Note: the PDK is modified. The flow below ran on ASAP7 with modified .lib files, in which the cells' delays, pin capacitances and power were randomly rescaled. The results are therefore not those of the original ASAP7. The other PDK files (.lef, .gds, wire RC) are unchanged.

**src/rtl/stack_arbiter.sv**
```systemverilog
// Two-requester round-robin arbiter in front of an external LIFO stack datapath.
// Tracks occupancy, issues push/pop strobes and returns one registered response per accepted request.
module stack_arbiter #(
    parameter int WIDTH = 12,
    parameter int DEPTH = 8
) (
    input  logic             clk,
    input  logic             rst,
    input  logic [1:0]       req_valid,
    input  logic [1:0]       req_op,
    input  logic [WIDTH-1:0] req_data0,
    input  logic [WIDTH-1:0] req_data1,
    output logic [1:0]       req_ready,
    output logic [1:0]       rsp_valid,
    output logic [1:0]       rsp_err,
    output logic [WIDTH-1:0] rsp_data,
    output logic             stk_push,
    output logic             stk_pop,
    output logic [WIDTH-1:0] stk_wdata,
    input  logic [WIDTH-1:0] stk_rdata,
    output logic [3:0]       count,
    output logic             full,
    output logic             empty
);

    localparam logic STATE_IDLE     = 1'b0;
    localparam logic STATE_POP_WAIT = 1'b1;
    localparam logic [3:0] DEPTH_C  = 4'(DEPTH);

    logic       state;
    logic       rp;
    logic       owner;
    logic       winner;
    logic       accept;
    logic       win_op;
    logic [1:0] win_oh;

    // With both requesters valid the pointer decides; otherwise the lone requester wins.
    always_comb begin
        winner = 1'b0;
        if (req_valid == 2'b11) begin
            winner = rp;
        end else begin
            winner = req_valid[1];
        end
    end

    assign accept    = !rst && (state == STATE_IDLE) && (req_valid != 2'b00);
    assign win_oh    = winner ? 2'b10 : 2'b01;
    assign req_ready = accept ? win_oh : 2'b00;
    assign win_op    = winner ? req_op[1] : req_op[0];
    assign stk_wdata = winner ? req_data1 : req_data0;
    assign full      = (count == DEPTH_C);
    assign empty     = (count == 4'd0);
    assign stk_push  = accept && win_op && !full;
    assign stk_pop   = accept && !win_op && !empty;

    // A successful pop parks in POP_WAIT for one cycle so the stack read data can be captured.
    always_ff @(posedge clk or posedge rst) begin
        if (rst) begin
            state     <= STATE_IDLE;
            rp        <= 1'b0;
            owner     <= 1'b0;
            count     <= 4'd0;
            rsp_valid <= 2'b00;
            rsp_err   <= 2'b00;
            rsp_data  <= '0;
        end else begin
            rsp_valid <= 2'b00;
            rsp_err   <= 2'b00;
            if (state == STATE_POP_WAIT) begin
                rsp_data  <= stk_rdata;
                rsp_valid <= owner ? 2'b10 : 2'b01;
                state     <= STATE_IDLE;
            end else if (accept) begin
                rp <= ~winner;
                if (win_op) begin
                    rsp_valid <= win_oh;
                    if (full) begin
                        rsp_err <= win_oh;
                    end else begin
                        count <= count + 4'd1;
                    end
                end else if (empty) begin
                    rsp_valid <= win_oh;
                    rsp_err   <= win_oh;
                    rsp_data  <= '0;
                end else begin
                    count <= count - 4'd1;
                    owner <= winner;
                    state <= STATE_POP_WAIT;
                end
            end
        end
    end

endmodule
```
**config.mk**
```make
export PLATFORM = asap7
export DESIGN_NAME = stack_arbiter
export DESIGN_NICKNAME = d
export VERILOG_FILES = /design/src/rtl/stack_arbiter.sv
export SDC_FILE = /design/constraint.sdc
export NUM_CORES = 1
export LEC_CHECK = 0
export BUFFER_PORTS_ARGS = -buffer_cell BUFx2_ASAP7_75t_R
export CORE_UTILIZATION = 51
export CORNER = TC
export DETAILED_ROUTE_END_ITERATION = 7
export GPL_TIMING_DRIVEN = 1
export PLACE_DENSITY = 0.87
export SYNTH_ARGS = -nofsm -noshare
export SYNTH_HDL_FRONTEND = slang
export SYNTH_SLANG_ARGS = --single-unit
export TC_NLDM_LIB_FILES = /design/modified/asap7sc7p5t_AO_RVT_TT_nldm_211120.lib /design/modified/asap7sc7p5t_INVBUF_RVT_TT_nldm_220122.lib /design/modified/asap7sc7p5t_OA_RVT_TT_nldm_211120.lib /design/modified/asap7sc7p5t_SIMPLE_RVT_TT_nldm_211120.lib /design/modified/asap7sc7p5t_SEQ_RVT_TT_nldm_220123.lib
```
**constraint.sdc**
```tcl
# times in ps, capacitances in fF
create_clock -name clk -period 640 [get_ports clk]
set_input_delay 128 -clock clk [delete_from_list [all_inputs] [get_ports clk]]
set_output_delay 128 -clock clk [all_outputs]
set_load 1 [all_outputs]
```
**asap7_excerpts/config.mk**
```make
# From asap7/config.mk (excerpt)
# A value set with ?= is a default, which the design's own settings replace.
export DONT_USE_CELLS          = *x1p*_ASAP7* *xp*_ASAP7*
export DONT_USE_CELLS          += SDF* ICG*
export MIN_ROUTING_LAYER       ?= M2
export MIN_CLK_ROUTING_LAYER   ?= M4
export MAX_ROUTING_LAYER       ?= M7
```
**asap7_excerpts/tech.lef**
```lef
# From asap7/lef/asap7_tech_1x_201209.lef (excerpt)
LAYER M2
  TYPE ROUTING ;
  DIRECTION HORIZONTAL ;
  WIDTH 0.018 ;
  PITCH 0.045 0.036 ;
END M2
LAYER M3
  TYPE ROUTING ;
  DIRECTION VERTICAL ;
  PITCH 0.036 ;
  WIDTH 0.018 ;
END M3
LAYER M4
  TYPE ROUTING ;
  DIRECTION HORIZONTAL ;
  PITCH 0.048 ;
  WIDTH 0.024 ;
END M4
LAYER M5
  TYPE ROUTING ;
  DIRECTION VERTICAL ;
  PITCH 0.048 ;
  WIDTH 0.024 ;
END M5
LAYER M6
  TYPE ROUTING ;
  DIRECTION HORIZONTAL ;
  PITCH 0.064 ;
  WIDTH 0.032 ;
END M6
LAYER M7
  TYPE ROUTING ;
  DIRECTION VERTICAL ;
  PITCH 0.064 ;
  WIDTH 0.032 ;
  TYPE ROUTING ;
  DIRECTION VERTICAL ;
END M7
# From asap7/lef/asap7sc7p5t_28_R_1x_220121a.lef (excerpt)
SITE asap7sc7p5t
  CLASS CORE ;
  SIZE 0.054 BY 0.270 ;
END asap7sc7p5t
```
**asap7_excerpts/setRC.tcl**
```tcl
# From asap7/setRC.tcl (excerpt)
# kohm/um and fF/um, for estimates until the routed wires are extracted.
set_layer_rc -layer M2 -resistance 4.62311E-02 -capacitance 1.84542E-01
set_layer_rc -layer M3 -resistance 3.63251E-02 -capacitance 1.53955E-01
set_layer_rc -layer M4 -resistance 2.03083E-02 -capacitance 1.89434E-01
set_layer_rc -layer M5 -resistance 1.93005E-02 -capacitance 1.71593E-01
set_layer_rc -layer M6 -resistance 1.18619E-02 -capacitance 1.76146E-01
set_layer_rc -layer M7 -resistance 1.25311E-02 -capacitance 1.47030E-01
set_wire_rc -signal -resistance 3.23151E-02 -capacitance 1.73323E-01
set_wire_rc -clock -resistance 5.13971E-02 -capacitance 1.44549E-01
```
**asap7_excerpts/modified/cells.lib**
```liberty
/* modified .lib: these are not the original PDK's values */
/* An excerpt, not the whole library; the values are the modified ones that the flow read. It holds,
   for a selection of cell families, the type with the most instances after synthesis of the first
   run. Some cells of the worst setup path after layout of the first run are included. Some of that
   path's arcs have their delay table, with only the index points near the path's slews and loads.
   Further tables are examples, with their first few index points only. Units and nominal
   conditions, the same in each file, are given once. Everything else is left out. */
/* /design/modified/asap7sc7p5t_AO_RVT_TT_nldm_211120.lib (modified) */
library (asap7sc7p5t_AO_RVT_TT_nldm_211120) {
  delay_model : table_lookup;
  capacitive_load_unit (1,ff);
  leakage_power_unit : "1pW";
  time_unit : "1ps";
  voltage_unit : "1V";
  nom_voltage : 0.7;
  lu_table_template (delay_template_7x7_x1) {
    variable_1 : input_net_transition;
    variable_2 : total_output_net_capacitance;
  }
  power_lut_template (power_template_7x7_x1) {
    variable_1 : input_transition_time;
    variable_2 : total_output_net_capacitance;
  }
  cell (AO21x1_ASAP7_75t_R) {
    area : 0.08748;
    leakage_power () {
      value : 179.573;
    }
    pin (Y) {
      direction : output;
      function : "(A1 * A2) + (B)";
      timing () {
        related_pin : "A1";
        timing_sense : positive_unate;
        timing_type : combinational;
        cell_rise (delay_template_7x7_x1) {
          index_1 ("5, 10");
          index_2 ("0.72, 1.44");
          values ( \
            "10.9385, 13.0855", \
            "11.6654, 13.8113" \
          );
        }
      }
      internal_power () {
        related_pin : "B";
        when : "(!A1 * !A2)";
        rise_power (power_template_7x7_x1) {
          index_1 ("5, 10, 20");
          index_2 ("0.72, 1.44, 2.88");
          values ( \
            "0.0808576, 0.0841008, 0.086756", \
            "0.0775296, 0.0805896, 0.0833424", \
            "0.0742688, 0.0768478, 0.0803216" \
          );
        }
      }
    }
    pin (A1) {
      direction : input;
      capacitance : 0.572706;
    }
    pin (A2) {
      direction : input;
      capacitance : 0.587121;
    }
    pin (B) {
      direction : input;
      capacitance : 0.587859;
    }
  }
}
/* /design/modified/asap7sc7p5t_INVBUF_RVT_TT_nldm_220122.lib (modified) */
library (asap7sc7p5t_INVBUF_RVT_TT_nldm_211120) {
  lu_table_template (delay_template_7x7_x1) {
    variable_1 : input_net_transition;
    variable_2 : total_output_net_capacitance;
  }
  cell (BUFx2_ASAP7_75t_R) {
    area : 0.0729;
    leakage_power () {
      value : 128.24;
    }
    pin (Y) {
      direction : output;
      function : "A";
      timing () {
        related_pin : "A";
        timing_sense : positive_unate;
        timing_type : combinational;
        cell_rise (delay_template_7x7_x1) {
          index_1 ("20, 40, 80");
          index_2 ("1.44, 2.88");
          values ( \
            "24.4285, 28.0665", \
            "30.392, 34.144", \
            "38.4731, 42.3368" \
          );
        }
      }
    }
    pin (A) {
      direction : input;
      capacitance : 0.571679;
    }
  }
  cell (INVx1_ASAP7_75t_R) {
    area : 0.04374;
    leakage_power () {
      value : 41.9502;
    }
    pin (Y) {
      direction : output;
      function : "!A";
    }
    pin (A) {
      direction : input;
      capacitance : 0.681921;
    }
  }
  cell (INVx2_ASAP7_75t_R) {
    area : 0.05832;
    pin (Y) {
      direction : output;
      function : "!A";
      timing () {
        related_pin : "A";
        timing_sense : negative_unate;
        timing_type : combinational;
        cell_fall (delay_template_7x7_x1) {
          index_1 ("40, 80, 160");
          index_2 ("5.76, 11.52");
          values ( \
            "23.7469, 34.0678", \
            "31.9877, 45.8346", \
            "42.5399, 61.5315" \
          );
        }
      }
    }
    pin (A) {
      direction : input;
      capacitance : 1.31209;
    }
  }
}
/* /design/modified/asap7sc7p5t_OA_RVT_TT_nldm_211120.lib (modified) */
library (asap7sc7p5t_OA_RVT_TT_nldm_211120) {
  lu_table_template (delay_template_7x7_x1) {
    variable_1 : input_net_transition;
    variable_2 : total_output_net_capacitance;
  }
  cell (OA21x2_ASAP7_75t_R) {
    area : 0.10206;
    leakage_power () {
      value : 202.717;
    }
    pin (Y) {
      direction : output;
      function : "(A1 * B) + (A2 * B)";
      timing () {
        related_pin : "A1";
        timing_sense : positive_unate;
        timing_type : combinational;
        cell_rise (delay_template_7x7_x1) {
          index_1 ("5, 10, 20");
          index_2 ("1.44, 2.88");
          values ( \
            "20.1935, 23.7242", \
            "21.6495, 25.1778", \
            "24.8187, 28.2934" \
          );
        }
      }
    }
    pin (A1) {
      direction : input;
      capacitance : 0.671168;
    }
    pin (A2) {
      direction : input;
      capacitance : 0.707718;
    }
    pin (B) {
      direction : input;
      capacitance : 0.692911;
    }
  }
}
/* /design/modified/asap7sc7p5t_SIMPLE_RVT_TT_nldm_211120.lib (modified) */
library (asap7sc7p5t_SIMPLE_RVT_TT_nldm_211120) {
  lu_table_template (delay_template_7x7_x1) {
    variable_1 : input_net_transition;
    variable_2 : total_output_net_capacitance;
  }
  power_lut_template (power_template_7x7_x1) {
    variable_1 : input_transition_time;
    variable_2 : total_output_net_capacitance;
  }
  cell (AND2x2_ASAP7_75t_R) {
    area : 0.08748;
    leakage_power () {
      value : 131.812;
    }
    pin (Y) {
      direction : output;
      function : "(A * B)";
      timing () {
        related_pin : "A";
        timing_sense : positive_unate;
        timing_type : combinational;
        cell_rise (delay_template_7x7_x1) {
          index_1 ("5, 10, 20");
          index_2 ("1.44, 2.88");
          values ( \
            "16.0897, 19.0566", \
            "17.0927, 20.0506", \
            "19.0042, 21.9571" \
          );
        }
      }
      internal_power () {
        related_pin : "B";
        rise_power (power_template_7x7_x1) {
          index_1 ("5, 10");
          index_2 ("1.44, 2.88, 5.76");
          values ( \
            "0.201362, 0.210478, 0.219812", \
            "0.197472, 0.206488, 0.216037" \
          );
        }
      }
    }
    pin (A) {
      direction : input;
      capacitance : 0.676656;
    }
    pin (B) {
      direction : input;
      capacitance : 0.736851;
    }
  }
  cell (FAx1_ASAP7_75t_R) {
    area : 0.20412;
    leakage_power () {
      value : 159.142;
    }
    pin (CON) {
      direction : output;
      function : "(!A * !B) + (!A * !CI) + (!B * !CI)";
      timing () {
        related_pin : "A";
        timing_sense : negative_unate;
        timing_type : combinational;
        cell_rise (delay_template_7x7_x1) {
          index_1 ("5, 10, 20");
          index_2 ("0.72, 1.44, 2.88");
          values ( \
            "15.1549, 19.6005, 28.4431", \
            "16.4172, 20.9052, 29.737", \
            "18.676, 23.1584, 32.0254" \
          );
        }
      }
    }
    pin (SN) {
      direction : output;
      function : "(A * B * !CI) + (A * !B * CI) + (!A * B * CI) + (!A * !B * !CI)";
    }
    pin (A) {
      direction : input;
      capacitance : 2.50294;
    }
    pin (B) {
      direction : input;
      capacitance : 2.73549;
    }
    pin (CI) {
      direction : input;
      capacitance : 2.04741;
    }
  }
  cell (NAND2x1_ASAP7_75t_R) {
    area : 0.08748;
    leakage_power () {
      value : 71.1637;
    }
    pin (Y) {
      direction : output;
      function : "(!A) + (!B)";
      timing () {
        related_pin : "A";
        timing_sense : negative_unate;
        timing_type : combinational;
        cell_rise (delay_template_7x7_x1) {
          index_1 ("5, 10");
          index_2 ("0.72, 1.44, 2.88");
          values ( \
            "8.82053, 11.3401, 16.2544", \
            "10.2786, 12.8809, 17.7788" \
          );
        }
      }
    }
    pin (A) {
      direction : input;
      capacitance : 1.31694;
    }
    pin (B) {
      direction : input;
      capacitance : 1.31714;
    }
  }
  cell (NOR2x1_ASAP7_75t_R) {
    area : 0.08748;
    leakage_power () {
      value : 84.5247;
    }
    pin (Y) {
      direction : output;
      function : "(!A * !B)";
      timing () {
        related_pin : "B";
        timing_sense : negative_unate;
        timing_type : combinational;
        cell_rise (delay_template_7x7_x1) {
          index_1 ("20, 40");
          index_2 ("1.44, 2.88");
          values ( \
            "10.7611, 14.7036", \
            "13.8815, 18.9452" \
          );
        }
      }
    }
    pin (A) {
      direction : input;
      capacitance : 1.1816;
    }
    pin (B) {
      direction : input;
      capacitance : 1.20027;
    }
  }
  cell (OR3x1_ASAP7_75t_R) {
    area : 0.08748;
    leakage_power () {
      value : 106.689;
    }
    pin (Y) {
      direction : output;
      function : "(A) + (B) + (C)";
      timing () {
        related_pin : "C";
        timing_sense : positive_unate;
        timing_type : combinational;
        cell_fall (delay_template_7x7_x1) {
          index_1 ("20, 40");
          index_2 ("2.88, 5.76");
          values ( \
            "37.0187, 46.3881", \
            "40.4442, 49.7872" \
          );
        }
      }
    }
    pin (A) {
      direction : input;
      capacitance : 0.703896;
    }
    pin (B) {
      direction : input;
      capacitance : 0.658144;
    }
    pin (C) {
      direction : input;
      capacitance : 0.658484;
    }
  }
  cell (OR3x2_ASAP7_75t_R) {
    area : 0.10206;
    pin (Y) {
      direction : output;
      function : "(A) + (B) + (C)";
      timing () {
        related_pin : "A";
        timing_sense : positive_unate;
        timing_type : combinational;
        cell_fall (delay_template_7x7_x1) {
          index_1 ("40, 80");
          index_2 ("5.76, 11.52");
          values ( \
            "48.4253, 58.4679", \
            "57.8163, 68.0625" \
          );
        }
      }
    }
    pin (A) {
      direction : input;
      capacitance : 0.703837;
    }
    pin (B) {
      direction : input;
      capacitance : 0.655823;
    }
    pin (C) {
      direction : input;
      capacitance : 0.690759;
    }
  }
  cell (TIEHIx1_ASAP7_75t_R) {
    area : 0.04374;
    leakage_power () {
      value : 0.78915;
    }
    pin (H) {
      direction : output;
      function : "1";
    }
  }
  cell (XNOR2x2_ASAP7_75t_R) {
    area : 0.16038;
    leakage_power () {
      value : 231.806;
    }
    pin (Y) {
      direction : output;
      function : "(A * B) + (!A * !B)";
      timing () {
        related_pin : "A";
        timing_sense : positive_unate;
        timing_type : combinational;
        when : "B";
        cell_rise (delay_template_7x7_x1) {
          index_1 ("5, 10");
          index_2 ("1.44, 2.88, 5.76");
          values ( \
            "16.3112, 19.0639, 23.7913", \
            "17.1712, 19.9236, 24.6519" \
          );
        }
      }
    }
    pin (A) {
      direction : input;
      capacitance : 0.953202;
    }
    pin (B) {
      direction : input;
      capacitance : 0.921541;
    }
  }
}
/* /design/modified/asap7sc7p5t_SEQ_RVT_TT_nldm_220123.lib (modified) */
library (asap7sc7p5t_SEQ_RVT_TT_nldm_220123) {
  lu_table_template (delay_template_7x7) {
    variable_1 : input_net_transition;
    variable_2 : total_output_net_capacitance;
  }
  power_lut_template (passive_power_template_7x1) {
    variable_1 : input_transition_time;
  }
  cell (DFFASRHQNx1_ASAP7_75t_R) {
    area : 0.37908;
    leakage_power () {
      value : 354.923;
    }
    pin (QN) {
      direction : output;
      function : "IQN";
      timing () {
        related_pin : "CLK";
        timing_sense : non_unate;
        timing_type : rising_edge;
        cell_rise (delay_template_7x7) {
          index_1 ("40, 80");
          index_2 ("5.76, 11.52, 23.04");
          values ( \
            "53.8651, 68.43, 96.0324", \
            "58.6065, 73.182, 100.766" \
          );
        }
      }
    }
    pin (CLK) {
      direction : input;
      capacitance : 0.638801;
      internal_power () {
        when : "(!D * !RESETN * !SETN * !QN)";
        rise_power (passive_power_template_7x1) {
          index_1 ("5, 10");
          values ( \
            "0.176229, 0.174311" \
          );
        }
      }
    }
    pin (D) {
      direction : input;
      capacitance : 0.775117;
    }
    pin (RESETN) {
      direction : input;
      capacitance : 1.02091;
    }
    pin (SETN) {
      direction : input;
      capacitance : 1.48964;
    }
    ff (IQN,IQNN) {
      clear : "!SETN";
      clocked_on : "CLK";
      next_state : "!D";
      preset : "!RESETN";
    }
  }
}
```
Results with the modified .lib:
; Use of the excerpt's cells after synthesis of the first run
[synth_cells_by_type]
columns = lib_cell, n, area_um2
row1 = AND2x2, 30, 2.624
row2 = INVx1, 27, 1.181
row3 = DFFASRHQNx1, 23, 8.719
row4 = AO21x1, 16, 1.400
row5 = BUFx2, 6, 0.437
row6 = NOR2x1, 5, 0.437
row7 = OA21x2, 4, 0.408
row8 = OR3x1, 4, 0.350
row9 = XNOR2x2, 2, 0.321
row10 = FAx1, 1, 0.204
row11 = OR3x2, 1, 0.102
row12 = NAND2x1, 1, 0.087
row13 = INVx2, 1, 0.058
row14 = TIEHIx1, 1, 0.044
row15 = other types (13), 33, 4.228
row16 = all cells, 155, 20.602

; Slew, load and delay along the final worst setup path of the first run
; Loads are pin plus wire capacitance. Wire resistance can move a delay away from a plain table lookup.
[layout_path_start]
kind = register -> output
launch_clk_at_ps = 59.5
[layout_path_arcs]
columns = lib_cell, pins, edges, input_wire_delay_ps, input_transition_ps, load_fF, cell_delay_ps
row1 = DFFASRHQNx1, CLK -> QN, rise -> rise, 0.0, 56.2, 13.19, 73.8
row2 = INVx2, A -> Y, rise -> fall, 0.8, 78.6, 10.98, 43.6
row3 = OR3x2, A -> Y, fall -> fall, 0.7, 55.4, 6.10, 52.4
row4 = OR3x1, C -> Y, fall -> fall, 0.4, 28.9, 4.22, 42.6
row5 = NOR2x1, B -> Y, fall -> rise, 0.6, 33.5, 2.39, 15.9
row6 = BUFx2, A -> Y, rise -> rise, 0.2, 20.6, 1.27, 24.1
[layout_capture]
arrival_time_ps = 314.7
t_required_ps = 512.0
setup_slack_ps = 197.3

Results with the modified .lib:
==> results of run 1 <==
-- final timing paths --
path                                    from                      end  slack (ps)
max in group asynchronous                rst          state$_DFF_PP0_         494
setup reg to reg             state$_DFF_PP0_  rsp_data[2]$_DFFE_PP0P_         320
hold reg to reg            owner$_DFFE_PP0P_   rsp_valid[0]$_DFF_PP0_          36
setup / recovery             state$_DFF_PP0_                  stk_pop         197
min in group asynchronous                rst           rp$_DFFE_PP0P_         118
hold / removal             owner$_DFFE_PP0P_   rsp_valid[0]$_DFF_PP0_          36
-- per-layer routing --
metal,up-vias,track usage [%],part of all wire [%],wire length (um)
M7,-,0,0,0
M6,0,0,0,0
M5,0,4.64,10,48
M4,50,3.15,13,61
M3,154,15.8,44,202
M2,841,16.3,32,145
M1,682,-,-,-
-- power groups by stage --
stage                     Combinational, mW  Sequential (mW)  Clock, mW
after global routing                  0.107           0.0536     0.0226
after floorplan                      0.0787           0.0506          0
final                                 0.102           0.0526     0.0212
after CTS                             0.102           0.0526     0.0213
after global placement                0.101           0.0535          0
after detailed placement              0.102           0.0534          0
-- through the flow --
step / power, mW / cell area (um2) / util [%] / cells
3_5_place_dp: 0.156 / 28.2 / 71.9 / 296
2_1_floorplan: 0.129 / 21.6 / - / 177
5_1_grt: 0.183 / 28.5 / 72.8 / 300
6_report: 0.175 / 28.5 / 72.8 / 300
3_3_place_gp: 0.155 / 28.2 / 71.9 / 296
4_1_cts: 0.176 / 28.5 / 72.8 / 300
-- critical path: cells and delay by family (launching register included) --
| kind | cells | cell delay (ps) |
|---|---|---|
| AND/OR/NAND/NOR | 3 | 111 |
| flip-flops | 1 | 74 |
| buffers and inverters | 2 | 68 |
-- layout by cell type, fill, tap and decap left out, drive strengths merged, types with 2 or more instances in the layout --
cell type / count
BUF: 83
AND2: 30
INV: 29
DFFASRHQN: 23
TIEHI: 23
AO21: 16
AO22: 12
NOR2: 5
OR3: 5
OA21: 4
AND3: 4
OA211: 2
OR5: 2
OR2: 2
AOI21: 2
XNOR2: 2
OR4: 2
AO32: 2
XOR2: 2
-- area by class of cell --
cell class / instances / share of cell area, %
Multi-Input combinational cell: 96 / 35.3
Tie cell: 23 / 3.52
Inverter: 28 / 4.34
Tap cell: 46 / 4.70
Clock inverter: 1 / 0.358
Clock buffer: 3 / 0.766
Timing Repair Buffer: 80 / 20.5
Sequential cell: 23 / 30.5
-- registers in the layout, indices dropped and copies added, names as in the netlist --
register   cells
rp             1
rsp_valid      2
owner          1
rsp_err        2
state          1
count          4
rsp_data      12
-- kinds of logic after synthesis --
logic type | Yosys count | synth area share, %
flops | 23 | 42.3
fa+ha+maj | 1 | 0.991
buf+inv | 35 | 8.56
other cells | 1 | 0.212
compound gates | 40 | 22.6
simple gates | 51 | 22.2
xor+xnor | 4 | 3.11
==> impl_results.md, run 1 <==
* Sequential share of power at 30.0%
* Grt total ovfl at 0
* Sw Ratio at 46.2%
* Drt wl/cell at 1.53 um
* Multi-input gate area at 10.1 um2
* Worst-margin pin slew at 100 ps
* Worst-path cell chain: INVx2, OR3x2, OR3x1, NOR2x1, BUFx2
* Worst Clk Skew at 7.76 ps
* Final setup vio count at 0
* Seq/Total Area, Yosys at 42.3%
* Synthesized cell area at 20.6 um2
* Int Power at 94.3 uW
* Synth area leaders: DFFASRHQNx1 (42%), AND2x2 (13%), AO22x2 (7.1%), AO21x1 (6.8%), INVx1 (5.7%)
* Clock Sinks at 23
* Pre-CTS WS at 215 ps
* Clk Latency, worst-skew pair at 61 ps
* Share of cells above drive strength 1 at 54.7%
* CTS-repair resized insts at 0
* Initial Utilization at 52.5%
* RSZ-0062 raised after global routing: false
* Most frequent cells after synthesis: AND2x2 (30), INVx1 (27), DFFASRHQNx1 (23)
* N_diodes at 0
* DR pass1 iterations at 3
* Worst Reg2Reg Path Length in Cells at 5
* CP arrival at 315 ps
* Hpwl dp at 379 um
* Sw power at 81.0 uW
* CTS H-Tree Depth at 1
* CTS Buffer Depth at 2
* Synth warn at 1
* First-pass GRT wire length at 717 um
* CTS Buf Count at 3
* Crit-path max FO at 16
* Fmax at 2.26 GHz
* Worst slew margin at 68.7%
* I/O pins at 80
* Hold buffer count at CTS at 0
* Setup CP Type: reg -> out
* Top-count cell post-synth: AND2x2
* DRT Wirelength at 458 um
* Yosys top cell area share at 42.3%
* Area of the core at 39.2 um2
* Yosys cell types at 27
* Top FF cell, synth: DFFASRHQNx1
* Die ar. at 69.8 um2
* Fin. max-slew vios at 0
* Routability cong. at 0.514
* Crit-path slowest cell: DFFASRHQNx1
* Max IR drop VDD at 0.00180 V
* Cell count after synthesis at 155
* Total GRT Usage at 8.05%
* CP Launch Type: flop
* Setup_tns at 0 ps
* Post-route DRC violation count at 0
* Average cell area after synthesis at 0.133 um2
* Nets at 298
* Root Buffer: BUFx2
* PwrDens at 6140 nW/um2
* Period utilisation layout at 69.2%
* Max cap viols at 0
* Worst-path clk slew at 56 ps
* DR iter-0 viols at 39
* WHS at 35.9 ps
* Slowest cell delay on critical path at 74 ps
* Vias at 1727
* Minimum clock period at 443 ps
* FF+latch area at 8.72 um2
* Largest net degree at the start of global routing at 25
* Post-route ant nets at 0
* Crit. End Element: output pin
* Vias in the first global route at 1712
* Final Hold Fails at 0
* Setup slack after layout at 197 ps
* Combinational fraction of design power at 57.9%
* Row Count at 23
* Filler instances at 235
* Clock Power Share at 12.1%
* Post-synth ARST share at 100%
* Post-CTS setup repair buffer count at 0
* Hold Path Depth at 1
* Port bufs at 79
* CTS tree: built
* Outcome: finished, final reports clean
* Layout area overhead at 38.6%
* Worst min-delay path category: reg -> reg
* Routed vias/inst at 5.76
* Die Wd at 8.36 um
* Leak at 20.9 nW
* Number of synthesized register bits at 23
* Library cell occupying the most area in the post-synthesis netlist: DFFASRHQNx1
* Die Y at 8.36 um
* CP Data Required Time at 512 ps
Note: power is estimated with default switching activity, not from simulation.
==> inputs of run 2 (changes only) <==
CORE_UTILIZATION = 47   (was 51)
PLACE_DENSITY = 0.81   (was 0.87)
clock period = 451 ps   (was 640 ps; I/O delays follow)
Results with the modified .lib:
==> run 2 against run 1 <==
  * Cell area is 0.15% higher
  * Largest cell class unchanged
  * Routed wire length is 3.1% lower
  * Critical path depth stayed put
  * Clock skew is 1.5 ps lower
  * Core utilization is 5.8 points lower
  * Flip-flop and latch count stayed put
==> impl_results.md, run 2 (synthesis gave the netlist of run 1 again) <==
* CP Launch Type: flop
* Port bufs at 79 (unchanged)
* CTS Buffer Depth at 2 (unchanged)
* Crit. End Element: output pin
* Share of cells above drive strength 1 at 54.7% (unchanged)
* CTS H-Tree Depth at 1 (unchanged)
* Crit-path max FO at 16 (unchanged)
* Nets at 298 (unchanged)
* Top Registers: rsp_data x12, count x4
* Final setup vio count at 0 (unchanged)
* Final Hold Fails at 0 (unchanged)
* Grt total ovfl at 0 (unchanged)
* Fin. max-slew vios at 0 (unchanged)
* DRT Wirelength at 444 um (-3.1%)
* CP arrival at 315 ps (about the same)
* Vias at 1726 (-0.058%)
* CTS Buf Count at 3 (unchanged)
* Initial Utilization at 48.3% (-4.2 points)
* Max cap viols at 0 (unchanged)
* Post-route ant nets at 0 (unchanged)
* Post-route DRC violation count at 0 (unchanged)
* DR iter-0 viols at 50 (+28%)
* Outcome: finished, final reports clean
* Root Buffer: BUFx2
* Period utilisation layout at 89.8%
* Post-route insts no fill at 302 (+0.67%)
* First-pass GRT wire length at 742 um (+3.5%)
* Commonest cells after routing, fill and taps aside: BUFx2 (82), AND2x2 (30), INVx1 (27)
* Drt wl/cell at 1.47 um (-3.7%)
* Worst min-delay path category: reg -> reg
* Fmax at 2.47 GHz
* Area of the core at 42.7 um2 (+8.8%)
* Die ar. at 74.3 um2 (+6.4%)
* CTS-repair resized insts at 0 (unchanged)
* Clock Sinks at 23 (unchanged)
* I/O pins at 80 (unchanged)
* FF-to-FF setup slack at 124 ps (-196 ps)
* Setup_tns at 0 ps (unchanged)
* Max IR drop VDD at 0.00181 V (+0.68%)
* Setup CP Type: reg -> out
* Worst slew margin at 67.2% (-1.5 points)
* Routability cong. at 0.524 (+2.0%)
* CTS tree: built
* Commonest non-fill, non-tap cell in the layout: BUFx2
* Layout area overhead at 38.8%
* Post-CTS setup repair buffer count at 0 (unchanged)
* Largest net degree at the start of global routing at 24 (-4.0%)
* Routed vias/inst at 5.72 (-0.72%)
* M3 WL at 183 um (-9.4%)
* CP Data Required Time at 361 ps (-151 ps)
* M4 WL post-DR at 49 um (-20%)
* Leak at 20.9 nW (about the same)
* Largest Register: rsp_data
* DR pass1 iterations at 3 (unchanged)
* Total GRT Usage at 7.53% (-0.53 points)
* Worst-path clk slew at 50 ps (-6 ps)
* Vias in the first global route at 1661 (-3.0%)
* Die Wd at 8.62 um (+3.2%)
* PwrDens at 8580 nW/um2 (+40%)
* Hpwl dp at 365 um (-3.6%)
* Minimum clock period at 405 ps
* DP Cell Count at 298 (+0.68%)
* Worst-margin pin slew at 105 ps (+4.76 ps)
* N_diodes at 0 (unchanged)
* Detailed-routing wirelength on M2 at 162 um (+12%)
* Die Y at 8.62 um (+3.2%)
* Hold buffer count at CTS at 0 (unchanged)
* Worst Clk Skew at 6.21 ps (-1.55 ps)
* RSZ-0062 raised after global routing: false
* Row Count at 24 (+4.3%)
* Max reg flops at 12 (unchanged)
* Clk Latency, worst-skew pair at 57 ps (-5 ps)
run 2: cell type report:
cell class              instances  area, um2
tie cells                      23       1.01
clock buffers                   4      0.306
inverters                      28       1.24
well taps                      48       1.40
repair buffers                 80       5.85
fillers                       240       14.1
flip-flops and latches         23       8.72
multi-input cells              96       10.1
run 2: worst max-delay path, stage by stage (launching register included):
cell and delay (ps):
DFFASRHQNx1 72, INVx2 42, OR3x2 53, OR3x1 42, NOR2x1 16, BUFx2 24
run 2: layer usage:
| metal | GRT usage (%) | share of wire [%] | vias to the layer above |
|---|---|---|---|
| M7 | 0 | 0 | - |
| M6 | 0 | 0 | 0 |
| M5 | 4.73 | 11 | 0 |
| M4 | 2.83 | 11 | 50 |
| M3 | 13.8 | 41 | 129 |
| M2 | 15.8 | 36 | 865 |
| M1 | - | - | 682 |
run 2: worst paths after layout:
check / start / end / cells past startpoint
setup / recovery: state$_DFF_PP0_ / stk_pop / 5
max in group asynchronous: rst / rsp_data[2]$_DFFE_PP0P_ / 3
setup reg to reg: state$_DFF_PP0_ / rsp_data[3]$_DFFE_PP0P_ / 5
min in group asynchronous: rst / rp$_DFFE_PP0P_ / 3
hold / removal: owner$_DFFE_PP0P_ / rsp_valid[0]$_DFF_PP0_ / 1
hold reg to reg: owner$_DFFE_PP0P_ / rsp_valid[0]$_DFF_PP0_ / 1
run 2: where the power goes:
part / internal (mW) / leakage, nW / total, mW / switching (mW)
sequential: 0.0586 / 4.69 / 0.0744 / 0.0158
combinational: 0.0698 / 15.9 / 0.144 / 0.0737
clock: 0.00636 / 0.289 / 0.0274 / 0.0210
total: 0.135 / 20.9 / 0.245 / 0.111
run 2: stage by stage:
| step | total power, mW | cell area, um2 | hold slack [ps] | util, % | setup slack (ps) |
|---|---|---|---|---|---|
| floorplan | 0.183 | 21.6 | 38.8 | - | 112 |
| global placement | 0.219 | 28.3 | 41.2 | 66.3 | 103 |
| detailed placement | 0.220 | 28.3 | 39.8 | 66.3 | 102 |
| CTS | 0.247 | 28.6 | 39.3 | 67.0 | 49.3 |
| global route | 0.256 | 28.6 | 40.9 | 67.0 | 37.8 |
| finish | 0.245 | 28.6 | 39.4 | 67.0 | 46.1 |
==> inputs of run 3 (changes only) <==
==> constraint.sdc (replaced) <==
# times in ps, capacitances in fF
create_clock -name clk -period 451 [get_ports clk]
set_input_delay 90.2 -clock clk [delete_from_list [all_inputs] [get_ports clk]]
set_output_delay 90.2 -clock clk [all_outputs]
set_load 2 [all_outputs]
Results with the modified .lib:
==> run 3 against run 2 <==
  * Register-to-register slack is essentially flat
  * Maximum frequency shrank 1.0%
  * Cell count is the same
  * Clock power is essentially flat
  * Count of clock-buffer cells in the layout is the same
  * Critical path type unchanged
  * Critical endpoint unchanged
  * Largest power group unchanged
  * Highest routed layer unchanged
==> impl_results.md, run 3 (synthesis gave the netlist of run 1 again) <==
* CTS Buf Count at 3 (unchanged)
* Clock Sinks at 23 (unchanged)
* Root Buffer: BUFx2
* Routability cong. at 0.529 (+0.99%)
* Worst path depth at 5 (unchanged)
* Minimum clock period at 409 ps (+4.10 ps)
* CP Launch Type: flop
* Grt total ovfl at 0 (unchanged)
* Post-CTS setup repair buffer count at 0 (unchanged)
* N_diodes at 0 (unchanged)
* Nets at 298 (unchanged)
* Crit path max-delay family: simple AND/OR/NAND/NOR gates
* Filler instances at 275 (+15%)
* Crit-path max FO at 16 (unchanged)
* Max cap viols at 0 (unchanged)
* Fin. max-slew vios at 0 (unchanged)
* Hold path start: owner$_DFFE_PP0P_
* Die Wd at 8.62 um (unchanged)
* Row Count at 24 (unchanged)
* Leak at 20.9 nW (unchanged)
* CTS tree: built
* Commonest non-fill, non-tap cell in the layout: BUFx2
* PwrDens at 9000 nW/um2 (+4.9%)
* Detailed-routing wirelength on M2 at 160 um (-1.2%)
* Final Hold Fails at 0 (unchanged)
* Largest net degree at the start of global routing at 24 (unchanged)
* M4 WL post-DR at 52 um (+6.1%)
* Setup slack after layout at 42.0 ps (-4.10 ps)
* Worst Reg2Reg Path Length in Cells at 5 (unchanged)
* Total chip power at 257 uW (+4.9%)
* Worst Setup SP: state$_DFF_PP0_
* Top Registers: rsp_data x12, count x4
* Setup_tns at 0 ps (unchanged)
* Critical R2R Launch: state$_DFF_PP0_
* Routed vias/inst at 5.86 (+2.5%)
* Fmax at 2.45 GHz (-1.0%)
* Slowest cell delay on critical path at 73 ps (about the same)
* Largest Register: rsp_data
* Area of the core at 42.7 um2 (unchanged)
* Post-route DRC violation count at 0 (unchanged)
* Crit. End Element: output pin
* CTS-repair resized insts at 0 (unchanged)
* Max IR drop VDD at 0.00202 V (+12%)
* Share of cells above drive strength 1 at 54.7% (unchanged)
* Worst Clk Skew at 6.27 ps (+0.0629 ps)
* DR iter-0 viols at 40 (-20%)
* Crit-path slowest cell: DFFASRHQNx1
* CTS Buffer Depth at 2 (unchanged)
* First-pass GRT wire length at 746 um (+0.54%)
* Outcome: finished, final reports clean
* Worst-margin pin slew at 99.4 ps (-5.43 ps)
* Hold buffer count at CTS at 0 (unchanged)
* CP arrival at 319 ps (+4 ps)
* Drt wl/cell at 1.50 um (+2.3%)
* Period utilisation layout at 90.7% (+0.91 points)
* I/O pins at 80 (unchanged)
* Port bufs at 79 (unchanged)
* Hold Path Depth at 1 (unchanged)
* CP bufs+invs at 2 (unchanged)
* Pre-CTS WS at 98.7 ps (-3.01 ps)
* Post-route ant nets at 0 (unchanged)
* Vias in the first global route at 1645 (-0.96%)
* Worst-path clk slew at 50 ps (about the same)
* Die ar. at 74.3 um2 (unchanged)
* Final setup vio count at 0 (unchanged)
* Initial Utilization at 48.3% (unchanged)
* RSZ-0062 raised after global routing: false
* Worst min-delay path category: reg -> reg
* Setup CP Type: reg -> out
* Layout area overhead at 38.8% (unchanged)
* Clk Latency, worst-skew pair at 57 ps (about the same)
* Vias at 1770 (+2.5%)
* Commonest cells after routing, fill and taps aside: BUFx2 (82), AND2x2 (30), INVx1 (27)
* WHS at 38.9 ps (-0.465 ps)
* Worst-path cell chain: INVx2, OR3x2, OR3x1, NOR2x1, BUFx2
* Total GRT Usage at 7.70% (+0.18 points)
* DR pass1 iterations at 2 (-1)
* CP Data Required Time at 361 ps (about the same)
* CTS H-Tree Depth at 1 (unchanged)
* DRT Wirelength at 454 um (+2.3%)
* Max reg flops at 12 (unchanged)
* Die Y at 8.62 um (unchanged)
* Hpwl dp at 370 um (+1.4%)
* M3 WL at 196 um (+7.1%)
* Worst slew margin at 68.9% (+1.7 points)
==> run 3: cell counts in the layout (fill, tap and decap cells not counted) <==
No cell type changed its count.
==> run 3: cell type report <==
class | count | area, um2 | share of cell area [%]
sequential | 23 | 8.72 | 30.5
tap | 48 | 1.40 | 4.90
multi-input combinational | 96 | 10.1 | 35.2
timing repair buffer | 80 | 5.85 | 20.4
inverter | 28 | 1.24 | 4.33
tie | 23 | 1.01 | 3.52
clock buffer | 4 | 0.306 | 1.07
==> run 3: metal layers <==
layer	track usage (%)	part of all wire (%)
M2	16.4	35
M3	14.4	43
M4	3.16	11
M5	3.99	9.7
M6	0	0
M7	0	0
==> run 3: per-stage QoR <==
| stage | area, um2 | instances | util [%] |
|---|---|---|---|
| after floorplan | 21.6 | 177 | - |
| after global placement | 28.3 | 298 | 66.3 |
| after detailed placement | 28.3 | 298 | 66.3 |
| after CTS | 28.6 | 302 | 67.0 |
| after global routing | 28.6 | 302 | 67.0 |
| final | 28.6 | 302 | 67.0 |
==> run 3: power breakdown <==
group | internal, mW | switching (mW)
Combinational | 0.0700 | 0.0853
Clock | 0.00636 | 0.0212
Sequential | 0.0586 | 0.0158
==> run 3: path summary, 6_finish.rpt <==
path	slack, ps	end
worst max-delay path	42	stk_pop
worst min-delay path	39	rsp_valid[0]$_DFF_PP0_
worst max register to register	123	rsp_data[4]$_DFFE_PP0P_
worst min register to register	39	rsp_valid[0]$_DFF_PP0_
max in group asynchronous	331	rsp_data[3]$_DFFE_PP0P_
min in group asynchronous	87	rp$_DFFE_PP0P_
